`config.mk`:
```
export PLATFORM = ihp-sg13g2
export DESIGN_NAME = upc_serial_tx
export DESIGN_NICKNAME = d
export VERILOG_FILES = /design/src/rtl/upc_pkg.sv /design/src/rtl/upc_bit_timer.sv /design/src/rtl/upc_serial_tx.sv
export SDC_FILE = /design/constraint.sdc
export NUM_CORES = 1
export LEC_CHECK = 0
export ABC_AREA = 1
export BUFFER_PORTS_ARGS = -buffer_cell sg13g2_buf_2
export CAP_MARGIN = 20
export CORE_AREA = 25 25 88 91
export CTS_CLUSTER_SIZE = 5
export DETAILED_ROUTE_END_ITERATION = 16
export DIE_AREA = 0 0 113 116
export PLACE_DENSITY = 0.78
export SLEW_MARGIN = 25
export SYNTH_ARGS = -nofsm -noshare
export SYNTH_HDL_FRONTEND = slang
export SYNTH_HIERARCHICAL = 1
export SYNTH_SLANG_ARGS = --single-unit
```
`constraint.sdc`:
```
create_clock -name clk -period 1.7 [get_ports clk]
set_clock_uncertainty 0.2 [all_clocks]
set_input_delay 0.255 -clock clk [delete_from_list [all_inputs] [get_ports clk]]
set_output_delay 0.255 -clock clk [all_outputs]
set_load 0.05 [all_outputs]
```
`src/rtl/upc_pkg.sv`:
```
// upc_pkg: shared definitions for the UPC serial transmitter.
//   - state_t    : transmitter FSM states (PARITY only exists when
//                  UPC_TX_PARITY_EN is defined)
//   - *_BIT      : bit positions of the fields inside an item record
//   - DATA_BITS  : number of record bits shifted onto the line
// Optional feature macro: UPC_TX_PARITY_EN (adds the even-parity bit).
package upc_pkg;

    localparam int U_BIT     = 3;
    localparam int P_BIT     = 2;
    localparam int C_BIT     = 1;
    localparam int MARK_BIT  = 0;
    localparam int DATA_BITS = 4;

    typedef enum logic [2:0] {
        IDLE   = 3'd0,
        START  = 3'd1,
        DATA   = 3'd2,
`ifdef UPC_TX_PARITY_EN
        PARITY = 3'd3,
`endif
        STOP   = 3'd4
    } state_t;

`ifdef UPC_TX_PARITY_EN
    // Even parity: the parity bit makes the total count of ones even.
    function automatic logic even_parity(input logic [DATA_BITS-1:0] rec);
        return ^rec;
    endfunction
`endif

endpackage

```
`src/rtl/upc_bit_timer.sv`:
```
// upc_bit_timer: counts clock cycles within one serial bit.
// Ports:
//   clk      in   clock, rising edge
//   reset_n  in   synchronous active-low reset
//   run      in   high while a frame is in flight; low holds the count at 0
//   count    out  current cycle within the bit, 0..CLKS_PER_BIT-1
//   bit_end  out  one-cycle strobe on the last cycle of each bit
module upc_bit_timer #(
    parameter int CLKS_PER_BIT = 8
) (
    input  logic       clk,
    input  logic       reset_n,
    input  logic       run,
    output logic [9:0] count,
    output logic       bit_end
);

    // Ten bits cover the full legal range of CLKS_PER_BIT (up to 1023).
    localparam logic [9:0] LAST = 10'(CLKS_PER_BIT - 1);

    assign bit_end = run && (count == LAST);

    always_ff @(posedge clk) begin
        if (!reset_n || !run) begin
            count <= '0;
        end else if (count == LAST) begin
            count <= '0;
        end else begin
            count <= count + 10'd1;
        end
    end

endmodule

```
`src/rtl/upc_serial_tx.sv`:
```
// upc_serial_tx: sends one 4-bit item record {U, P, C, mark} as a serial
// frame: start bit (0), mark, C, P, U (LSB first), optional even parity,
// stop bit (1). The line idles high.
// Ports:
//   clk         in   clock, rising edge
//   reset_n     in   synchronous active-low reset
//   in_valid    in   in_data holds a record to send
//   in_data     in   record {U, P, C, mark}
//   in_ready    out  high exactly in IDLE; handshake = in_valid & in_ready
//   tx_line     out  registered serial line
//   busy        out  registered, high from start bit through stop bit
//   frame_done  out  registered, one-cycle pulse on last stop-bit cycle
//   state_dbg   out  current FSM state encoding (upc_pkg::state_t)
// Handshake: a record is taken on a rising edge where in_valid and
// in_ready are both high; in_valid in any other cycle is ignored.
// Optional feature macro: UPC_TX_PARITY_EN (adds the even-parity bit).
module upc_serial_tx
    import upc_pkg::*;
#(
    parameter int CLKS_PER_BIT = 8
) (
    input  logic       clk,
    input  logic       reset_n,
    input  logic       in_valid,
    input  logic [3:0] in_data,
    output logic       in_ready,
    output logic       tx_line,
    output logic       busy,
    output logic       frame_done,
    output logic [2:0] state_dbg
);

    state_t     state;
    logic [3:0] data_q;
    logic [1:0] bit_idx;
    logic [9:0] count;
    logic       bit_end;

    assign in_ready  = (state == IDLE);
    assign state_dbg = state;

    upc_bit_timer #(
        .CLKS_PER_BIT(CLKS_PER_BIT)
    ) u_timer (
        .clk    (clk),
        .reset_n(reset_n),
        .run    (state != IDLE),
        .count  (count),
        .bit_end(bit_end)
    );

    // The outputs are registered, so each value is loaded on the edge that
    // enters the bit it belongs to. frame_done is raised one cycle before
    // the end of STOP so that it is high during the final stop cycle.
    always_ff @(posedge clk) begin
        if (!reset_n) begin
            state      <= IDLE;
            data_q     <= '0;
            bit_idx    <= '0;
            tx_line    <= 1'b1;
            busy       <= 1'b0;
            frame_done <= 1'b0;
        end else begin
            frame_done <= 1'b0;
            case (state)
                IDLE: begin
                    if (in_valid) begin
                        data_q  <= in_data;
                        bit_idx <= '0;
                        state   <= START;
                        tx_line <= 1'b0;
                        busy    <= 1'b1;
                    end
                end
                START: begin
                    if (bit_end) begin
                        state   <= DATA;
                        tx_line <= data_q[MARK_BIT];
                    end
                end
                DATA: begin
                    if (bit_end) begin
                        if (bit_idx == 2'(DATA_BITS - 1)) begin
`ifdef UPC_TX_PARITY_EN
                            state   <= PARITY;
                            tx_line <= even_parity(data_q);
`else
                            state   <= STOP;
                            tx_line <= 1'b1;
`endif
                        end else begin
                            bit_idx <= bit_idx + 2'd1;
                            tx_line <= data_q[bit_idx + 2'd1];
                        end
                    end
                end
`ifdef UPC_TX_PARITY_EN
                PARITY: begin
                    if (bit_end) begin
                        state   <= STOP;
                        tx_line <= 1'b1;
                    end
                end
`endif
                STOP: begin
                    if (bit_end) begin
                        state   <= IDLE;
                        busy    <= 1'b0;
                        tx_line <= 1'b1;
                    end else if (count == 10'(CLKS_PER_BIT - 2)) begin
                        frame_done <= 1'b1;
                    end
                end
                default: begin
                    state   <= IDLE;
                    tx_line <= 1'b1;
                    busy    <= 1'b0;
                end
            endcase
        end
    end

endmodule

```
==> impl_metrics.ini, run 1 <==
[global_route]
first_global_vias = 1008
antenna_found_initial = 0
first_pass_grt_wire_length_microns = 6242
groute.usage.overall_pct = 4.274
grt_remaining_overflow = 0
grt_max_degree = 9

[setup_path]
arrival_time_at_the_worst_endpoint_ps = 1410
crit_path_start_kind = register
path_delay_family = simple AND/OR/NAND/NOR gates
worst-endpoint-required_ps = 1570
timing.critical_path.to_type = register
crit_path_top_delay_cell = sg13g2_dfrbpq_2
setup.reg_to_reg.worst_slack_ps = 160
rr_worst_depth = 14
worst_r2r_endpoint = state_dbg[1]
worstPathCellList = nand2_2, inv_2, nand2_1, inv_1, and3_1, and2_2, nor2_1, nand2_1, inv_1, nor2_1, nand2_1, nand2_1, nand2_1, nor2_1
timing.critical_path.to = state_dbg[1]
cp-startpoint = u_timer/count[1]
r2r_start = u_timer/count[1]
critPathMaxFanout = 3
crit_buf_inv = 3
cp_common_cell = sg13g2_nand2_1
path_depth = 14
setup.worst_path.class = register to register
critical_path.max_stage_delay_ps = 210

[yosys]
flip_flop_and_latch_count_after_synthesis = 22
syn-instance-count = 153
average_instance_area_after_synthesis_sq_um = 14.05
synth_cell_types = 23
yosysWarnings = 4
cell_area_after_synthesis_sq_mm = 0.002150
ys_seq_area_share_pct = 50.13

[timing]
slew_headroom_pct = 92.20
tightest_pin_transition_ps = 195.6
finalWorstSetupSlack_ps = 164.8
finalCriticalPeriod_ps = 1535
setup_repair_after_global_routing_missed_its_margin = false
setup_viol = 0
final_max_slew_viol_count = 0
final.period_utilization_pct = 90.30
hold_violations = 0
max_freq_mhz = 651.4
tns_ps = 0
drv_fanout = 0

[placed_design]
finalWeightedCongestion = 0.4856
detailed_place_hpwl_microns = 2988
pre_cts_slack_ps = 145.3
input_output_buffers = 13
place_inst = 186

[floorplanning]
floorplan.rows = 17
nWellTaps = 0
design.die.area_sq_mm = 0.01311
fp.dieW_microns = 113
initial_utilization_pct = 53.62
die_height_microns = 116
placeableCoreArea_sq_mm = 0.004010
top_level_ports = 14

[clock_network]
max-clock-path-buffers = 2
cts_num_sinks = 22
clk_pin_slew_worst_paths_ps = 70
tritoncts_clock_tree = done
clock_latency_ps = 200
cts_hold_buf = 0
cts_inserted_buffers = 5
clockRootBuffer = sg13g2_buf_2
h_tree_depth_reported_by_cts = 2

[cells_and_area]
final-instance-count-excl-fill = 194
final_layout_size_suffix_gt1_share_pct = 17.01
final_nets = 201
area_growth_syn_to_layout_pct = 14.85
antennaDiodeCount = 0
finish.utilization_pct = 61.58
most_frequent_standard_cell_in_the_layout_excluding_fill_and_tap_cells = sg13g2_nand2_1
leading_cell_types_in_the_layout_fill_and_taps_excluded = 27 x sg13g2_nand2_1, 26 x sg13g2_inv_1, 22 x sg13g2_tiehi, 20 x sg13g2_dfrbpq_1

[detailed_routing]
routed_wirelength_microns = 3765
route.metal3.wl_microns = 1333
dr_total_vias = 1021
detail_route.first_pass.iterations = 4
metal4WireLength_microns = 116
final_antenna_net_count = 0
drt_iter0_drc = 78
routed_wire_length_per_instance_microns = 19.41
remaining_routing_drc_violations = 0
avgViaCountPerCell = 5.263
routedLengthmetal2_microns = 2315

[pwr]
internal_power_w = 0.001008
power.switching_w = 0.0004573
p_seq_share_pct = 59.7
power.combinational.fraction_pct = 28.6
sw_frac_of_total_pct = 31.21
vdd_drop_max_v = 0.003749
clockPowerShare_pct = 11.7
power_leakage_nw = 103.5
design_power_total_w = 0.001465
power.density_mw_per_mm2 = 593.4

[min_path]
worst_hold_path_type = input pin to register

[job]
cap_violations = 0

[outcome]
status = complete, no violations
## through the flow
step / area (sq um) / hold WS [ps]
6_report: 2469 / 62.47
5_1_grt: 2469 / 46.68
4_1_cts: 2451 / 53.43
3_5_place_dp: 2395 / 79.96
3_3_place_gp: 2395 / 75.59
2_1_floorplan: 2295 / 65.39
## worst min-delay path by stage
stage               startpoint         to  slack [ps]  cells past startpoint
floorplan            data_q[3]  data_q[3]          70                      2
global placement     data_q[3]  data_q[3]          80                      2
detailed placement   data_q[3]  data_q[3]          80                      2
CTS                 in_data[2]  data_q[2]          50                      3
global route        in_data[2]  data_q[2]          50                      3
finish              in_data[2]  data_q[2]          60                      3
## Yosys cell counts
cell type	number	area, sq um
sg13g2_buf_2	1	9.072
sg13g2_inv_1	25	136.1
sg13g2_nand2_1	28	203.2
sg13g2_nor4_1	2	21.77
sg13g2_buf_8	1	23.59
sg13g2_tiehi	2	14.52
sg13g2_nor2b_1	2	18.14
sg13g2_and4_1	1	14.52
sg13g2_inv_2	1	7.258
sg13g2_nand2_2	4	43.55
sg13g2_nor2_1	18	130.6
sg13g2_nor3_2	2	32.66
sg13g2_dfrbpq_1	22	1078
sg13g2_nand3_1	7	63.50
sg13g2_and2_1	1	9.072
sg13g2_nand2b_2	1	14.52
sg13g2_o21ai_1	8	72.58
sg13g2_a21oi_1	12	108.9
sg13g2_nor2b_2	1	12.70
sg13g2_and3_1	1	12.70
sg13g2_nor3_1	11	99.79
sg13g2_nor2_2	1	10.89
sg13g2_nand3b_1	1	12.70
## final cells by class
type	count	area, sq um
clock buffers	5	45.36
repair buffers	16	139.7
flip-flops and latches	22	1081
multi-input cells	101	887.2
tie cells	22	159.7
clock inverters	2	10.89
inverters	26	145.2
fillers	225	1540
## sequential cells by signal (all words and copies together) (netlist names)
signal / flops
u_timer/count: 10
data_q: 4
state_dbg: 3
bit_idx: 2
busy: 1
frame_done: 1
tx_line: 1
## logic make-up (layout without fill, tap and decap cells)
kind of cell	Yosys count	in the layout	synth area share, %
buf+inv	28	49	8.186
flops	22	22	50.13
compound gates	20	20	8.439
other cells	2	22	0.6751
simple gates	81	81	32.57
## worst min-delay path, delay by kind of cell
family	cells	cell delay (ps)
buf+inv	1	60
compound gates	2	120
## power groups by stage
stage	Clock [W]	Combinational [W]	Sequential, W
after global routing	0.000202	0.000470	0.000881
after floorplan	0	0.000260	0.000930
after detailed placement	0	0.000411	0.000886
final	0.000172	0.000419	0.000874
after CTS	0.000181	0.000412	0.000872
after global placement	0	0.000395	0.000882
## routing by layer
layer | share of wire, % | vias to the layer above | global-route usage [%]
Metal1 | - | 561 | -
Metal2 | 61 | 440 | 12.45
Metal3 | 35 | 20 | 5.375
Metal4 | 3.1 | 0 | 0
Metal5 | 0 | - | 0
## what timing repair did
item	CTS	global route
endpoints found under the setup margin	0	2
hold endpoints to repair	0	0
setup buffers	0	1
resized for setup	0	5
Note: power is estimated with default switching activity, not from simulation.
==> run 2, diff against run 1 <==
==> constraint.sdc (replaced) <==
create_clock -name clk -period 1.5 [get_ports clk]
set_clock_uncertainty 0.2 [all_clocks]
set_input_delay 0.225 -clock clk [delete_from_list [all_inputs] [get_ports clk]]
set_output_delay 0.225 -clock clk [all_outputs]
set_load 0.05 [all_outputs]
==> run 2 against run 1 <==
Effect of this change: sequential share of layout area down 1.2 points; count of clock-buffer cells in the layout unchanged; global-route usage decreased by 0.26 points; wire length is 4.6% lower; via count increased by 1.7%; register-to-register slack got worse by 90 ps; cell area increased by 2.9%; maximum frequency up 8.1%.
==> impl_metrics.ini, run 2 (synthesis results as in run 1) <==
[detailed_routing]
metal4WireLength_microns = 157
routedLengthmetal2_microns = 2078
dr_total_vias = 1038
final_antenna_net_count = 0
route.metal3.wl_microns = 1357
routed_wire_length_per_instance_microns = 18.24
remaining_routing_drc_violations = 0
detail_route.first_pass.iterations = 4
routed_wirelength_microns = 3593
avgViaCountPerCell = 5.269
drt_iter0_drc = 62

[setup_path]
worst-endpoint-required_ps = 1370
critPathMaxFanout = 3
worstPathCellList = nand2_2, inv_2, nand2_2, inv_2, and3_1, and2_2, inv_2, nand3_1, nand2_2, inv_2, nand2_2, nand2_1, nand2_1, nor2_1
arrival_time_at_the_worst_endpoint_ps = 1290
setup.worst_path.class = register to register
path_delay_family = simple AND/OR/NAND/NOR gates
crit_buf_inv = 4
timing.critical_path.to_type = register
crit_path_top_delay_cell = sg13g2_dfrbpq_2
crit_path_start_kind = register
critical_path.max_stage_delay_ps = 210

[global_route]
grt_max_degree = 9
grt_remaining_overflow = 0
antenna_found_initial = 0
first_global_vias = 995
first_pass_grt_wire_length_microns = 5860
groute.usage.overall_pct = 4.016

[clock_network]
cts_inserted_buffers = 5
clockRootBuffer = sg13g2_buf_2
max-clock-path-buffers = 2
tritoncts_clock_tree = done
clk_pin_slew_worst_paths_ps = 70
clock_latency_ps = 200
h_tree_depth_reported_by_cts = 2
cts_num_sinks = 22

[pwr]
power.density_mw_per_mm2 = 669.5
power.combinational.fraction_pct = 31.0
sw_frac_of_total_pct = 31.63
power.switching_w = 0.0005379
power_leakage_nw = 101.2
p_seq_share_pct = 57.5
vdd_drop_max_v = 0.006013
design_power_total_w = 0.001701
internal_power_w = 0.001163
clockPowerShare_pct = 11.5

[placed_design]
pre_cts_slack_ps = -38.04
detailed_place_hpwl_microns = 2812
place_inst = 187
input_output_buffers = 13
finalWeightedCongestion = 0.4870

[cells_and_area]
max_flop_register = u_timer/count
finish.utilization_pct = 63.35
area_growth_syn_to_layout_pct = 18.14
largest_register_ffs = 10
fillers = 221
final-instance-count-excl-fill = 197
antennaDiodeCount = 0
final_nets = 204
leading_cell_types_in_the_layout_fill_and_taps_excluded = 22 x sg13g2_inv_1, 22 x sg13g2_tiehi, 21 x sg13g2_nand2_1, 20 x sg13g2_dfrbpq_1, 18 x sg13g2_buf_2
final_layout_size_suffix_gt1_share_pct = 23.35

[timing]
finalCriticalPeriod_ps = 1420
setup_viol = 0
final.hold.worst_slack_ps = 26.91
hold_violations = 0
finalWorstSetupSlack_ps = 79.73
tightest_pin_transition_ps = 178.7
final.period_utilization_pct = 94.68
max_freq_mhz = 704.1
final_max_slew_viol_count = 0
slew_headroom_pct = 92.87
drv_fanout = 0

[min_path]
worst_hold_path_type = input pin to register

[floorplanning]
die_height_microns = 116
fp.dieW_microns = 113
design.die.area_sq_mm = 0.01311
nWellTaps = 0
placeableCoreArea_sq_mm = 0.004010
initial_utilization_pct = 53.62
floorplan.rows = 17
top_level_ports = 14

[outcome]
status = complete, no violations

[job]
cap_violations = 0
-- run 2: changes by cell type in the layout (fill, tap and decap cells not counted), moves of 3 or more --
cell / delta
sg13g2_nor2_2: +3
sg13g2_inv_2: +4
sg13g2_inv_1: -4
sg13g2_nand2_1: -6
sg13g2_nor2_1: -3
sg13g2_nand2_2: +6
-- run 2: power by group through the flow --
stage	Clock, W	Sequential (W)	Combinational (W)
final	0.000195	0.000978	0.000527
after CTS	0.000203	0.000979	0.000494
after global placement	0	0.000991	0.000460
after detailed placement	0	0.000995	0.000474
after global routing	0.000231	0.000985	0.000582
after floorplan	0	0.00105	0.000295
-- run 2: per-stage QoR --
step                TNS (ps)  cell area, sq um
global route          -3.848              2540
global placement           0              2402
floorplan                  0              2295
CTS                        0              2480
detailed placement    -93.49              2402
finish                     0              2540
-- run 2: worst min-delay path, stage by stage --
cell and delay, ps:
sg13g2_buf_2 60, sg13g2_o21ai_1 90, sg13g2_a21oi_1 30
-- run 2: layout make-up --
type,instances,area (sq um),area share (%)
flip-flops and latches,22,1081,42.57
multi-input cells,101,919.9,36.21
repair buffers,19,170.6,6.714
tie cells,22,159.7,6.286
inverters,26,152.4,6.000
clock buffers,5,45.36,1.786
clock inverters,2,10.89,0.4286
-- run 2: worst paths after layout --
| path | start | to | slack (ps) | depth (start not counted) |
|---|---|---|---|---|
| setup / recovery | u_timer/count[1] | state_dbg[1] | 80 | 14 |
| hold / removal | in_data[0] | data_q[0] | 30 | 3 |
| setup reg to reg | u_timer/count[1] | state_dbg[1] | 80 | 14 |
| hold reg to reg | data_q[3] | data_q[3] | 100 | 2 |
-- run 2: what timing repair did --
action | CTS | global route
endpoints found under the hold margin | 0 | 1
setup buffers | 1 | 1
setup endpoints to repair | 4 | 5
hold buffers | 0 | 1
resized for setup | 5 | 13
pin swaps | 0 | 2
-- run 2: metal layers --
layer	part of all wire, %	GRT usage, %
Metal5	0	0
Metal2	58	11.11
Metal3	38	5.375
Metal4	4.4	0.1758
